## src/rtl/thunderbird_seq.sv

```systemverilog
// -----------------------------------------------------------------------------
// thunderbird_seq
//
// Tail-light sequencer for LAMPS lamps per side. Everything runs from one
// clock: the step prescaler, the sequence step, the running-light PWM and the
// registered lamp drive. The sequence is left, right, hazard or idle. Brake and
// running lights are overlaid on top of it.
//
// Ports
//   clk      system clock, rising edge
//   rst      synchronous reset, active-low
//   left     left turn request
//   right    right turn request
//   brk      brake
//   hzd      hazard request
//   rlight   running lights enable
//   display  registered lamp drives, 2*LAMPS bits
//              [2L-1:L] left side,  bit L   innermost
//              [L-1:0]  right side, bit L-1 innermost, bit 0 outermost
//   mode     current mode (00 idle, 01 left, 10 right, 11 hazard); this is
//            also the sequencer state register, brought out directly
// -----------------------------------------------------------------------------
module thunderbird_seq #(
    parameter int LAMPS      = 3,
    parameter int STEP_DIV   = 4,
    parameter int DIM_PERIOD = 4,
    parameter int DIM_DUTY   = 1
) (
    input  logic                 clk,
    input  logic                 rst,
    input  logic                 left,
    input  logic                 right,
    input  logic                 brk,
    input  logic                 hzd,
    input  logic                 rlight,
    output logic [2*LAMPS-1:0]   display,
    output logic [1:0]           mode
);

    // Counter widths cover each counter's range, never narrower than 1 bit.
    localparam int STEP_W = $clog2(LAMPS + 1);
    localparam int PRE_W  = (STEP_DIV > 1)   ? $clog2(STEP_DIV)   : 1;
    localparam int PWM_W  = (DIM_PERIOD > 1) ? $clog2(DIM_PERIOD) : 1;
    localparam int DW     = 2 * LAMPS;

    localparam logic [STEP_W-1:0] STEP_LAST = STEP_W'(LAMPS);
    localparam logic [PRE_W-1:0]  PRE_LAST  = PRE_W'(STEP_DIV - 1);
    localparam logic [PWM_W-1:0]  PWM_LAST  = PWM_W'(DIM_PERIOD - 1);
    localparam logic [31:0]       DUTY32    = DIM_DUTY;

    typedef enum logic [1:0] {
        MODE_IDLE   = 2'b00,
        MODE_LEFT   = 2'b01,
        MODE_RIGHT  = 2'b10,
        MODE_HAZARD = 2'b11
    } mode_t;

    mode_t              mode_q, mode_d, mode_req;
    logic [STEP_W-1:0]  step_q, step_d;
    logic [PRE_W-1:0]   pre_q,  pre_d;
    logic [PWM_W-1:0]   pwm_q,  pwm_d;
    logic [DW-1:0]      display_q, display_d;

    logic               dim_on;
    logic [LAMPS-1:0]   turn_mask;   // index 0 = innermost lamp
    logic [LAMPS-1:0]   turn_rev;    // turn_mask mirrored for the right side
    logic [LAMPS-1:0]   left_lit, right_lit;

    assign mode    = mode_q;
    assign display = display_q;

    // Hazard takes priority, and pressing both turn requests together also
    // counts as hazard.
    always_comb begin
        mode_req = MODE_IDLE;
        if (hzd || (left && right)) mode_req = MODE_HAZARD;
        else if (left)              mode_req = MODE_LEFT;
        else if (right)             mode_req = MODE_RIGHT;
    end

    // The PWM counter is zero-extended into the comparison. With a duty of 0
    // the light is never on. With a duty of DIM_PERIOD or more it is always on.
    assign dim_on = (32'(pwm_q) < DUTY32);

    // Sequencer state: a mode change restarts the sequence at once. Otherwise
    // the prescaler gates each step advance.
    always_comb begin
        mode_d = mode_q;
        step_d = step_q;
        pre_d  = pre_q;
        pwm_d  = (pwm_q == PWM_LAST) ? '0 : pwm_q + 1'b1;

        if (mode_req != mode_q) begin
            mode_d = mode_req;
            step_d = '0;
            pre_d  = '0;
        end else if (pre_q == PRE_LAST) begin
            pre_d = '0;
            case (mode_q)
                MODE_LEFT, MODE_RIGHT: step_d = (step_q == STEP_LAST) ? '0 : step_q + 1'b1;
                MODE_HAZARD:           step_d = {{(STEP_W-1){1'b0}}, ~step_q[0]};
                default:               step_d = '0;
            endcase
        end else begin
            pre_d = pre_q + 1'b1;
        end
    end

    // Lamp pattern from the pre-edge mode/step and the current inputs.
    always_comb begin
        turn_mask = '0;
        turn_rev  = '0;
        for (int i = 0; i < LAMPS; i++) begin
            turn_mask[i] = (32'(step_q) > 32'(i));
        end
        for (int i = 0; i < LAMPS; i++) begin
            turn_rev[LAMPS-1-i] = turn_mask[i];
        end

        left_lit  = {LAMPS{brk}};
        right_lit = {LAMPS{brk}};
        case (mode_q)
            MODE_LEFT:   left_lit  = turn_mask;
            MODE_RIGHT:  right_lit = turn_rev;
            // In hazard the step is only ever 0 or 1, so bit 0 is the phase.
            MODE_HAZARD: begin
                left_lit  = {LAMPS{brk | step_q[0]}};
                right_lit = {LAMPS{brk | step_q[0]}};
            end
            default: ;
        endcase

        // Lamps that are otherwise dark carry the running-light PWM.
        display_d = {left_lit, right_lit} | {DW{rlight & dim_on}};
    end

    always_ff @(posedge clk) begin
        if (!rst) begin
            mode_q    <= MODE_IDLE;
            step_q    <= '0;
            pre_q     <= '0;
            pwm_q     <= '0;
            display_q <= '0;
        end else begin
            mode_q    <= mode_d;
            step_q    <= step_d;
            pre_q     <= pre_d;
            pwm_q     <= pwm_d;
            display_q <= display_d;
        end
    end

endmodule

```

## config.mk

```make
export PLATFORM = asap7
export DESIGN_NAME = thunderbird_seq
export DESIGN_NICKNAME = d
export VERILOG_FILES = /design/src/rtl/thunderbird_seq.sv
export SDC_FILE = /design/constraint.sdc
export NUM_CORES = 1
export LEC_CHECK = 0
export ABC_AREA = 1
export BUFFER_PORTS_ARGS = -buffer_cell BUFx3_ASAP7_75t_R
export CAP_MARGIN = 15
export CORE_UTILIZATION = 57
export CORNER = WC
export CTS_BUF_LIST = BUFx16f_ASAP7_75t_R
export DETAILED_ROUTE_END_ITERATION = 7
export GPL_TIMING_DRIVEN = 0
export PLACE_DENSITY = 0.83
export SYNTH_ARGS = -nofsm -noshare
export SYNTH_HDL_FRONTEND = slang
export SYNTH_SLANG_ARGS = --single-unit
```

## constraint.sdc

```tcl
# times in ps, capacitances in fF
create_clock -name clk -period 540 [get_ports clk]
set_input_delay 54 -clock clk [delete_from_list [all_inputs] [get_ports clk]]
set_output_delay 54 -clock clk [all_outputs]
set_load 2 [all_outputs]
```

# Yosys cells after proc, flatten, opt, wreduce, memory -nomap -nowiden
# Index checks and enable logic that the tools add are counted.
[word_totals]
regBits = 14
input_bits = 7
out_inout_bits = 8
wordCells = 37
[classes]
add_sub_neg = 3
order_cmp = 4
n_eq_ne = 7
n_mux = 7
bitwise = 5
reduce_logical = 6
[ops]
columns = ["operator", "n"]
rows = [
  ["case mux 3 bit (2 select lines)", 2],
  ["equality test 2 bit, second input constant", 5],
  ["two-way mux 2 bit", 4],
  ["adder 2 x 1 -> 2 bit, second input constant", 3],
  ["OR 6 bit", 1],
  ["OR reduction 2 bit", 3],
  ["> comparator 2 x 1 -> 1 bit, second input constant", 2],
  ["case mux 2 bit (2 select lines)", 1],
  ["OR reduction 3 bit", 1],
  ["equality test 2 x 1 -> 1 bit, second input constant", 1],
  ["> comparator 2 bit, second input constant", 1],
  ["less-than comparator 2 x 1 -> 1 bit, second input constant", 1],
  ["inequality test 2 bit", 1],
  ["inverter 1 bit", 2],
  ["AND 1 bit", 1],
  ["logical AND 1 bit", 1],
  ["logical OR 1 bit", 1],
  ["OR 1 bit", 1],
]

# Longest topological paths before layout
# Gate-level depths: netlist of the first run.
[depth]
word_depth = 5
depth_mapped = 6

# Worst setup path before layout of the first run
# Ideal clock, no wire load.
[synth_timing]
path_kind = "register to register"
start = "reg mode_q[1], in the netlist mode[1]"
end = "reg pre_q[0]"
arrival_time_ps = 239.6
required_time_ps = 510.0
slack_ps = 270.4
path_stages_with_launch = 5
n_path_buf = 0
cell_sequence = "DFFHQNx1 INVx4 XOR2x2 NAND2x2 NOR2x2"
[synth_between]
elab_chain_cells = 2
[synth_rtl]
columns = ["item", "line", "source"]
rows = [
  ["start: declaration", "58", "mode_t mode_q, mode_d, mode_req;"],
  ["start signal: assignment", "145", "mode_q <= mode_d;"],
  ["inequality test 2 bit", "93", "if (mode_req != mode_q) begin"],
  ["OR reduction 3 bit (no line)", "--", ""],
  ["end signal: assignment", "147", "pre_q <= pre_d;"],
  ["end: declaration", "60", "logic [PRE_W-1:0] pre_q, pre_d;"],
]
# No other way between the ends.
# A chain may end at the register's enable or synchronous reset.

# Final worst setup path of the first run
[layout_timing]
start = "reg step_q[0]"
end = "reg display_q[2], in the netlist display[2]"
[layout_between]
elab_chain_cells = 3
word_cells_on_any_way = 4
[layout_rtl]
columns = ["item", "line", "source"]
rows = [
  ["start: declaration", "59", "logic [STEP_W-1:0] step_q, step_d;"],
  ["start signal: assignment", "146", "step_q <= step_d;"],
  ["> comparator 2 x 1 -> 1 bit or OR 1 bit (tied branches)", "114, 128", ""],
  ["case mux 3 bit (2 select lines) (*)", "122", "case (mode_q)"],
  ["OR 6 bit (*)", "134", "display_d = {left_lit, right_lit} | {DW{rlight & dim_on}};"],
  ["end signal: assignment", "149", "display_q <= display_d;"],
  ["end: declaration", "62", "logic [DW-1:0] display_q, display_d;"],
]
# Mark *: on every way between the ends. The rest lies on a longest branch, timed or not.

==> summary.txt, run 1 <==
Logic synthesis
  – Synth cell types: 20
  – Mapped Avg Cell Area: 0.130 sq um
  – Register area share after synthesis: about two fifths
  – Synth Warn #: 1
  – Net Count, Synth: 86
  – Synthesized area: approximately 10 sq um
  – Post-Synthesis Cells: between 70 and 80
  – Synthesis-stage register bit count: 14

STA
  – Worst slew margin: roughly 69%
  – Clock skew: 1.52 ps
  – RSZ-0062 raised after global routing: false
  – Slew Limit Fails: 0
  – Peak Freq: about 3.6 GHz
  – Measured slew at the worst slew-check pin: 97.8 ps
  – Number of setup violations in the final report: 0
  – Fin. Hold Viols: 0
  – Tcrit/Tclk final: between 50% and 60%
  – Fin Setup TNS: 0 ps
  – Tmin final: 279 ps
  – Setup WS post-layout: about 260 ps

Clock network
  – Clock-pin slew on the worst setup and hold paths: 13 ps
  – Num CTS Buffers: 3
  – Post-CTS Setup Bufs: 0
  – H-Tree Depth: 1
  – Clk root buf: BUFx16f
  – Cts repair resizes: 0
  – Worst skew pair latency: around 49 ps
  – CTS Sinks: 14
  – Cts hold-fix bufs: 0
  – CTS Buffer Depth: 2
  – CTS tree: built

Layout
  – Area Overhead vs Synth: 30.4%
  – Finished Layout Cells: 127
  – Fillcell total: 89
  – Share of cells above drive strength 1: between 30% and 40%
  – Layout net count: approximately 110
  – N_diodes: 0
  – Leading cell types in the layout, fill and taps excluded: DFFHQNx1 (14), BUFx3 (14), AOI21x1 (11), INVx1 (9), NOR2x1 (9)

Hold path
  – Class of the worst hold path: input pin to flop

Place
  – Global placer's final weighted congestion: slightly below 0.5
  – DP HPWL: about 120 um
  – Place WS: around 260 ps
  – Placed Cells: ~120
  – I/O Buffers: 14

Floorplanning
  – Starting Density: between 60% and 70%
  – Core ar.: 17.1 sq um
  – I/O Pins: 15
  – Die height: about 6.2 um
  – Die area: slightly below 40 sq um
  – Die Wd: around 6.2 um
  – Rows: 15

Pwr
  – VDD IR max: ~0.0024 V
  – Total power: 0.0786 mW
  – Pwr Density: between 5000 and 6000 nW/um^2
  – Leak: roughly 160 nW

Run status
  – Outcome: finished, final reports clean

Setup path
  – CP endpoint kind: flop
  – Setup CP Type: flop to flop
  – Worst Path Arrival: between 300 and 400 ps
  – Data required, critical path: approximately 570 ps
  – Critical Path Source Type: flop
  – Crit-path max FO: 7

Routing
  – Final ANT Viol Nets: 0
  – Post-Route WL: 146 um
  – Vias/cell: between 5 and 6
  – Remaining DRCs: 0
  – Drt first-iter violations: 0
  – Routed WL per cell: between 1 and 1.5 um
  – First-pass iteration count of the detailed router: 1
  – Vias: roughly 680

Global route
  – Vias in the first global route: 697
  – First-pass GRT wire length: approximately 260 um
  – Largest net degree at the start of global routing: 10
  – Total Routing Usage GR: 5.70%
  – Grt ovf: 0

Flow run
  – # Max-Cap Violations: 0
## metal layers
layer / vias to the layer above / GRT usage (%) / wire length [um]
M3: 32 / 11.8 / 71
M2: 361 / 9.24 / 50
M4: 9 / 4.17 / 18
M5: 0 / 2.97 / 6
M1: 281 / - / -
M6: 0 / 0 / 0
M7: - / 0 / 0
## kinds of logic after synthesis
logic type / synth area share (%)
xor+xnor: 3.13
simple gates: 27.6
flops: 39.8
compound gates: 20.5
buf+inv: 9.09
## where the power goes
group          leakage [nW]  switching, mW  internal (mW)
Clock                  21.9         0.0104         0.0303
Sequential             39.4       0.000971         0.0263
Combinational          99.9        0.00575        0.00475
## final cells by class
type,count,area (sq um),area share [%]
Multi-Input combinational cell,50,5.25,39.2
Sequential cell,14,4.08,30.5
Timing Repair Buffer,14,1.22,9.15
Clock buffer,3,0.962,7.19
Tap cell,30,0.875,6.54
Inverter,13,0.714,5.34
Buffer,2,0.219,1.63
Clock inverter,1,0.0583,0.436
## synthesized netlist by cell type
cell / count / area share, %
AND2x2: 2 / 1.7
AND3x1: 1 / 0.85
AO21x1: 3 / 2.6
AOI21x1: 11 / 13
BUFx2: 1 / 0.71
BUFx6f: 1 / 1.4
DFFHQNx1: 14 / 40
INVx1: 9 / 3.8
INVx2: 2 / 1.1
INVx4: 1 / 0.85
INVx6: 1 / 1.1
NAND2x1: 8 / 6.8
NAND2x2: 1 / 1.4
NOR2x1: 9 / 7.7
NOR2x2: 4 / 5.7
OA21x2: 2 / 2.0
OAI21x1: 3 / 3.4
OR3x1: 4 / 3.4
XNOR2x2: 1 / 1.6
XOR2x2: 1 / 1.6
## metrics by stage
| step | util [%] | hold WS, ps | cell area [sq um] |
|---|---|---|---|
| after floorplan | - | 67.6 | 10.3 |
| after global placement | 72.5 | 82.0 | 12.4 |
| after detailed placement | 72.5 | 83.4 | 12.4 |
| after CTS | 78.5 | 43.3 | 13.4 |
| after global routing | 78.5 | 42.8 | 13.4 |
| final | 78.5 | 43.1 | 13.4 |
## state kept, by name, indices dropped and copies added, names as in the netlist
name / cells
step_q: 2
display: 6
mode: 2
pwm_q: 2
pre_q: 2
## worst max-delay path, cell delays in order, from the launching register on
cell and delay [ps]:
DFFHQNx1 111, INVx2 33, NOR2x1 30, OAI21x1 25, NOR2x1 31, AOI21x1 24
## path summary, 6_finish.rpt
path,start,to,slack (ps),cells after the start
hold / removal,right,mode[1]$_SDFFE_PN0P_,43,3
setup reg to reg,step_q[0]$_SDFFE_PP0P_,display[2]$_SDFF_PN0_,261,5
setup / recovery,step_q[0]$_SDFFE_PP0P_,display[2]$_SDFF_PN0_,261,5
hold reg to reg,pwm_q[1]$_SDFF_PP0_,pwm_q[1]$_SDFF_PP0_,84,1
Power figures use the tool's default switching activity.
==> run 2: changes to the inputs <==
ABC_AREA = 0   (was 1)
CORE_UTILIZATION = 48   (was 57)
PLACE_DENSITY = 0.75   (was 0.83)
clock period = 230 ps   (was 540 ps; I/O delays follow)
==> run 2 against run 1 <==
Compared with the run above:
- the run now ends with negative setup slack unresolved
- power rose by 130%
- largest cell class unchanged
- highest routed layer unchanged
- critical endpoint is now step_q[1]$_SDFFE_PP0P_
- fmax is 8.0% lower
- final area decreased by 0.76%
- via count is 8.2% lower
- die area is 7.5% higher
==> summary.txt, run 2 <==
Clock network
  – Clk root buf: BUFx16f (unchanged)
  – CTS Buffer Depth: 2 (unchanged)
  – Cts hold-fix bufs: 0 (unchanged)
  – H-Tree Depth: 1 (unchanged)
  – Clock-pin slew on the worst setup and hold paths: 12 ps (was 13 ps)
  – Worst skew pair latency: 48 ps (was 49 ps)
  – CTS tree: built (unchanged)
  – CTS Sinks: 14 (unchanged)
  – Num CTS Buffers: 3 (unchanged)

Global route
  – M4 GRT Util: 1.80% (was 4.17%)
  – Grt ovf: 0 (unchanged)
  – First-pass GRT wire length: 253 um (was 258 um)
  – Vias in the first global route: 656 (was 697)
  – Total Routing Usage GR: 4.80% (was 5.70%)
  – Largest net degree at the start of global routing: 11 (was 10)
  – M2 GRT Util: 8.56% (was 9.24%)
  – M3 Resource Use GR: 10.0% (was 11.8%)
  – GRT busiest layer: M3 (unchanged)

Place
  – DP HPWL: 110 um (was 117 um)
  – I/O Buffers: 14 (unchanged)
  – Global placer's final weighted congestion: 0.475 (was 0.490)
  – Place WS: -86.3 ps (was 261 ps)

Hold path
  – Class of the worst hold path: input pin to flop (unchanged)
  – Hold path depth: 2 (was 3)

Logic synthesis
  – Register area share after synthesis: 42.5% (was 39.8%)
  – Synth cell types: 20 (unchanged)
  – Synth Warn #: 1 (unchanged)
  – Share of the synthesized area in the top cell type: 42.5% (was 39.8%)
  – Net Count, Synth: 82 (was 86)
  – Most common cell in the netlist: DFFHQNx1 (unchanged)
  – Most frequent cells after synthesis: DFFHQNx1 (14), INVx1 (12), OA21x2 (11) (was DFFHQNx1 (14), AOI21x1 (11), INVx1 (9), NOR2x1 (9), NAND2x1 (8))
  – FFs w/ async S/R, synth: 0% (unchanged)
  – Mapped Avg Cell Area: 0.128 sq um (was 0.130 sq um)
  – Area leader, netlist: DFFHQNx1 (unchanged)
  – Ys flop type: DFFHQNx1 (unchanged)
  – Synthesis-stage register bit count: 14 (unchanged)
  – Synth top area cells: DFFHQNx1 (42%), OA21x2 (12%), AND2x2 (7.3%) (was DFFHQNx1 (40%), AOI21x1 (13%), NOR2x1 (7.7%))
  – Synthesized area: 9.61 sq um (was 10.3 sq um)
  – Post-Synthesis Cells: 75 (was 79)

STA
  – Measured slew at the worst slew-check pin: 71.4 ps (was 97.8 ps)
  – Fin. Hold Viols: 0 (unchanged)
  – Peak Freq: 3.29 GHz (was 3.58 GHz)
  – Clock skew: 1.40 ps (was 1.52 ps)
  – Setup WS post-layout: -73.7 ps (was 261 ps)
  – Worst slew margin: 77.7% (was 69.5%)
  – Slew Limit Fails: 0 (unchanged)
  – Tcrit/Tclk final: 132% (was 51.7%)
  – RSZ-0062 raised after global routing: true (was false)
  – Tmin final: 304 ps (was 279 ps)
  – Number of setup violations in the final report: 11 (was 0)

Setup path
  – Crit-path max FO: 4 (was 7)
  – CP endpoint kind: flop (unchanged)
  – Max stage delay on crit path: 77 ps (was 111 ps)
  – Worst R2R Path Depth: 5 (unchanged)
  – Crit-path slowest cell: DFFHQNx1 (unchanged)
  – R2r endpoint: step_q[1]$_SDFFE_PP0P_ (was display[2]$_SDFF_PN0_)
  – Worst path cell trace: BUFx6f, XOR2x1, AND5x1, AO221x2, AND4x2 (was INVx2, NOR2x1, OAI21x1, NOR2x1, AOI21x1)
  – Reg-to-reg slack, setup: -74 ps (was 261 ps)
  – Crit Reg-Reg Startpoint: mode[0]$_SDFFE_PN0P_ (was step_q[0]$_SDFFE_PP0P_)
  – Crit path capture: step_q[1]$_SDFFE_PP0P_ (was display[2]$_SDFF_PN0_)
  – Setup CP Type: flop to flop (unchanged)
  – Critical path buffers and inverters: 1 (unchanged)
  – Critical Path Source Type: flop (unchanged)
  – Levels on crit path: 5 (unchanged)
  – CP delay by family, top: simple AND/OR/NAND/NOR gates (was flip-flops)
  – CP startpoint: mode[0]$_SDFFE_PN0P_ (was step_q[0]$_SDFFE_PP0P_)
  – Worst Path Arrival: 332 ps (was 305 ps)
  – Data required, critical path: 259 ps (was 565 ps)

Layout
  – Layout net count: 105 (unchanged)
  – Leading cell types in the layout, fill and taps excluded: DFFHQNx1 (14), BUFx3 (14), INVx1 (11), OA21x2 (11), AND2x2 (8) (was DFFHQNx1 (14), BUFx3 (14), AOI21x1 (11), INVx1 (9), NOR2x1 (9))
  – Area Overhead vs Synth: 38.2% (was 30.4%)
  – N_diodes: 0 (unchanged)
  – Max reg flops: 6 (unchanged)
  – Final core utilization: 69.4% (was 78.5%)
  – Share of cells above drive strength 1: 54.6% (was 36.1%)

Floorplanning
  – I/O Pins: 15 (unchanged)
  – Die height: 6.47 um (was 6.24 um)
  – Rows: 16 (was 15)
  – Die area: 41.9 sq um (was 39.0 sq um)
  – Die Wd: 6.47 um (was 6.24 um)
  – Starting Density: 50.2% (was 60.2%)
  – Core ar.: 19.1 sq um (was 17.1 sq um)

Pwr
  – Pwr Density: 13900 nW/um^2 (was 5870 nW/um^2)
  – Register share of total power: 34.4% (was 34.7%)
  – VDD IR max: 0.00615 V (was 0.00239 V)
  – Switching Power: 0.0360 mW (was 0.0171 mW)
  – Internal power: 0.148 mW (was 0.0614 mW)
  – Leak: 177 nW (was 161 nW)
  – Combinational Power Share: 14.0% (was 13.5%)
  – Sw frac: 19.5% (was 21.8%)
  – Clock power share: 51.7% (was 51.8%)

Run status
  – Failing checks: negative setup slack
  – Outcome: complete, but fails checks (was finished, final reports clean)

Routing
  – Vias/cell: 4.86 (was 5.38)
  – Final ANT Viol Nets: 0 (unchanged)
  – Drt first-iter violations: 10 (was 0)
  – Routed WL per cell: 1.16 um (was 1.15 um)
  – Vias: 627 (was 683)
  – First-pass iteration count of the detailed router: 2 (was 1)
  – Remaining DRCs: 0 (unchanged)
  – Post-Route WL: 149 um (was 146 um)

Flow run
  – # Max-Cap Violations: 0 (unchanged)
## run 2: cell count changes in the layout (fill, tap and decap cells not counted), sizes merged, moves of 3 or more
cell   delta
NOR2      -9
OAI21     -3
AND2      +6
BUF       +5
AND3      +6
NAND2     -6
OA21      +9
AOI21    -11
## run 2: cell type report
cell class / count / area [sq um]
plain buffers: 3 / 0.365
clock buffers: 3 / 0.962
clock inverters: 1 / 0.0583
fillers: 98 / 5.85
inverters: 13 / 0.656
multi-input cells: 45 / 4.64
flip-flops and latches: 14 / 4.08
well taps: 32 / 0.933
repair buffers: 18 / 1.59
## run 2: kinds of logic after synthesis
kind of cell | share of synthesized area (%)
compound gates | 15.5
buf+inv | 9.86
xor+xnor | 6.83
flops | 42.5
simple gates | 25.3
## run 2: power groups by stage
stage	Sequential (mW)	Clock, mW	Combinational (mW)
floorplan	0.0642	0	0.0169
global placement	0.0643	0	0.0242
detailed placement	0.0643	0	0.0245
CTS	0.0633	0.0953	0.0256
global route	0.0635	0.0968	0.0270
finish	0.0633	0.0950	0.0257
## run 2: worst min path at each step
stage                      endpoint  start  slack [ps]
2_1_floorplan  mode[0]$_SDFFE_PN0P_   left          40
3_3_place_gp   mode[1]$_SDFFE_PN0P_  right          68
3_5_place_dp   mode[1]$_SDFFE_PN0P_  right          68
4_1_cts        mode[1]$_SDFFE_PN0P_  right          15
5_1_grt        mode[0]$_SDFFE_PN0P_    hzd          17
6_report       mode[1]$_SDFFE_PN0P_    hzd          16
## run 2: per-layer routing
layer	part of all wire, %	wire length, um	vias up
M4	8.1	12	3
M3	49	73	21
M5	3.4	5	0
M7	0	0	-
M1	-	-	284
M6	0	0	0
M2	38	56	319
## run 2: worst register-to-register path, stage by stage (launching register included)
cell and delay [ps]:
DFFHQNx1 77, BUFx6f 32, XOR2x1 30, AND5x1 54, AO221x2 39, AND4x2 52
## run 2: what timing repair did
item	CTS	global route
pin swaps	2	1
setup buffers	3	1
gates resized for setup	4	4
setup endpoints to repair	12	12
gates cloned	0	0
## run 2: through the flow
stage | instances | hold slack [ps] | power (mW) | TNS (ps) | cell area, sq um
floorplan | 75 | 40.2 | 0.0811 | -390 | 9.61
global placement | 121 | 67.6 | 0.0885 | -458 | 11.8
detailed placement | 121 | 68.2 | 0.0888 | -477 | 11.8
CTS | 128 | 15.4 | 0.184 | -538 | 13.1
global route | 129 | 17.0 | 0.187 | -637 | 13.3
finish | 129 | 16.3 | 0.184 | -538 | 13.3
==> run 3: changes to the inputs <==
CORE_UTILIZATION = 53   (was 48)
PLACE_DENSITY = 0.78   (was 0.75)
clock period = 340 ps   (was 230 ps; I/O delays follow)
==> run 3 against run 2 <==
Compared with the run above:
- the run now ends clean
- non-clock buffer count decreased by 4
- sequential cell count did not move
- worst hold slack improved by 10 ps
- first-iteration DRC count is 90% lower
- combinational power fell by 36%
- final area down 4.2%
- sequential power is 32% lower
- clock-buffer cell count stayed put
- setup slack better by 97 ps
- fmax down 4.2%
==> summary.txt, run 3 (synthesis results as in run 2) <==
Global route
  – Grt ovf: 0 (unchanged)
  – Largest net degree at the start of global routing: 11 (unchanged)
  – Total Routing Usage GR: 5.24% (was 4.80%)
  – First-pass GRT wire length: 239 um (was 253 um)
  – Vias in the first global route: 649 (was 656)

Routing
  – Post-Route WL: 136 um (was 149 um)
  – First-pass iteration count of the detailed router: 3 (was 2)
  – Remaining DRCs: 0 (unchanged)
  – Final ANT Viol Nets: 0 (unchanged)
  – Routed WL per cell: 1.11 um (was 1.16 um)
  – Vias/cell: 5.13 (was 4.86)
  – Drt first-iter violations: 1 (was 10)
  – Vias: 631 (was 627)

Place
  – Global placer's final weighted congestion: 0.483 (was 0.475)
  – Placed Cells: 119 (was 121)
  – I/O Buffers: 14 (unchanged)
  – DP HPWL: 112 um (was 110 um)
  – Place WS: 17.9 ps (was -86.3 ps)

Pwr
  – Leak: 165 nW (was 177 nW)
  – VDD IR max: 0.00357 V (was 0.00615 V)
  – Pwr Density: 9750 nW/um^2 (was 13900 nW/um^2)

Flow run
  – # Max-Cap Violations: 0 (unchanged)

Clock network
  – Worst skew pair latency: 49 ps (was 48 ps)
  – Clk root buf: BUFx16f (unchanged)
  – H-Tree Depth: 1 (unchanged)
  – Cts hold-fix bufs: 0 (unchanged)
  – Num CTS Buffers: 3 (unchanged)
  – CTS tree: built (unchanged)
  – Post-CTS Setup Bufs: 0 (was 3)
  – CTS Buffer Depth: 2 (unchanged)
  – Clock-pin slew on the worst setup and hold paths: 13 ps (was 12 ps)
  – Cts repair resizes: 0 (was 4)
  – CTS Sinks: 14 (unchanged)

Floorplanning
  – Core ar.: 17.1 sq um (was 19.1 sq um)
  – I/O Pins: 15 (unchanged)
  – Die area: 39.2 sq um (was 41.9 sq um)
  – Die height: 6.26 um (was 6.47 um)
  – Die Wd: 6.26 um (was 6.47 um)
  – Rows: 15 (was 16)
  – Starting Density: 56.3% (was 50.2%)

STA
  – Slew Limit Fails: 0 (unchanged)
  – Setup WS post-layout: 23.0 ps (was -73.7 ps)
  – RSZ-0062 raised after global routing: false (was true)
  – Clock skew: 1.54 ps (was 1.40 ps)
  – Tcrit/Tclk final: 93.2% (was 132%)
  – Tmin final: 317 ps (was 304 ps)
  – Fin. Hold Viols: 0 (unchanged)
  – Fin Setup TNS: 0 ps (was -538 ps)
  – Worst slew margin: 75.1% (was 77.7%)
  – Number of setup violations in the final report: 0 (was 11)
  – Measured slew at the worst slew-check pin: 79.7 ps (was 71.4 ps)
  – Peak Freq: 3.15 GHz (was 3.29 GHz)
  – Hold Slack: 26.7 ps (was 16.3 ps)

Setup path
  – Setup CP Type: flop to flop (unchanged)
  – CP endpoint kind: flop (unchanged)
  – Worst Path Arrival: 346 ps (was 332 ps)
  – Crit-path max FO: 9 (was 4)
  – Data required, critical path: 369 ps (was 259 ps)
  – Critical Path Source Type: flop (unchanged)

Hold path
  – Class of the worst hold path: input pin to flop (unchanged)

Layout
  – Max reg flops: 6 (unchanged)
  – Area Overhead vs Synth: 32.5% (was 38.2%)
  – Share of cells above drive strength 1: 50.5% (was 54.6%)
  – Layout net count: 101 (was 105)
  – N_diodes: 0 (unchanged)
  – Leading cell types in the layout, fill and taps excluded: DFFHQNx1 (14), BUFx3 (14), INVx1 (12), OA21x2 (11), AND2x2 (8) (was DFFHQNx1 (14), BUFx3 (14), INVx1 (11), OA21x2 (11), AND2x2 (8))
  – Finished Layout Cells: 123 (was 129)

Run status
  – Outcome: finished, final reports clean (was complete, but fails checks)
-- run 3: worst max-delay path: stages (launching register included) --
cell and delay (ps):
DFFHQNx1 76, BUFx6f 36, XOR2x1 31, AND5x1 61, AO221x2 40, AND4x2 52
-- run 3: report_power, final --
part           internal (mW)  total, mW  switching, mW
Sequential            0.0417     0.0428        0.00109
Clock                 0.0482     0.0649         0.0167
Combinational        0.00962     0.0165        0.00674
Total                 0.0995      0.124         0.0245
-- run 3: final timing paths --
| kind | from | endpoint | slack, ps | depth (start not counted) |
|---|---|---|---|---|
| worst min register to register | pre_q[0]$_SDFF_PP0_ | pre_q[0]$_SDFF_PP0_ | 107 | 1 |
| worst max register to register | mode[0]$_SDFFE_PN0P_ | step_q[1]$_SDFFE_PP0P_ | 23 | 5 |
| worst min-delay path | right | mode[1]$_SDFFE_PN0P_ | 27 | 2 |
| worst max-delay path | mode[0]$_SDFFE_PN0P_ | step_q[1]$_SDFFE_PP0P_ | 23 | 5 |
-- run 3: area by class of cell --
cell class	count	area (sq um)
sequential	14	4.08
clock inverter	1	0.0583
timing repair buffer	14	1.22
fill	87	4.33
tap	30	0.875
multi-input combinational	45	4.58
clock buffer	3	0.962
inverter	13	0.583
buffer	3	0.365
-- run 3: per-stage QoR --
stage,util (%),total power [mW],instance area (sq um)
2_1_floorplan,-,0.0549,9.61
3_3_place_gp,68.6,0.0600,11.7
3_5_place_dp,68.6,0.0602,11.7
4_1_cts,74.6,0.125,12.7
5_1_grt,74.6,0.127,12.7
6_report,74.6,0.124,12.7
-- run 3: layer usage --
layer	GRT usage (%)	routed length (um)	part of all wire (%)	vias to the layer above
M7	0	0	0	-
M6	0	0	0	0
M5	3.21	6	4.4	0
M4	3.13	17	13	9
M3	11.1	66	49	30
M2	8.34	46	34	316
M1	-	-	-	276
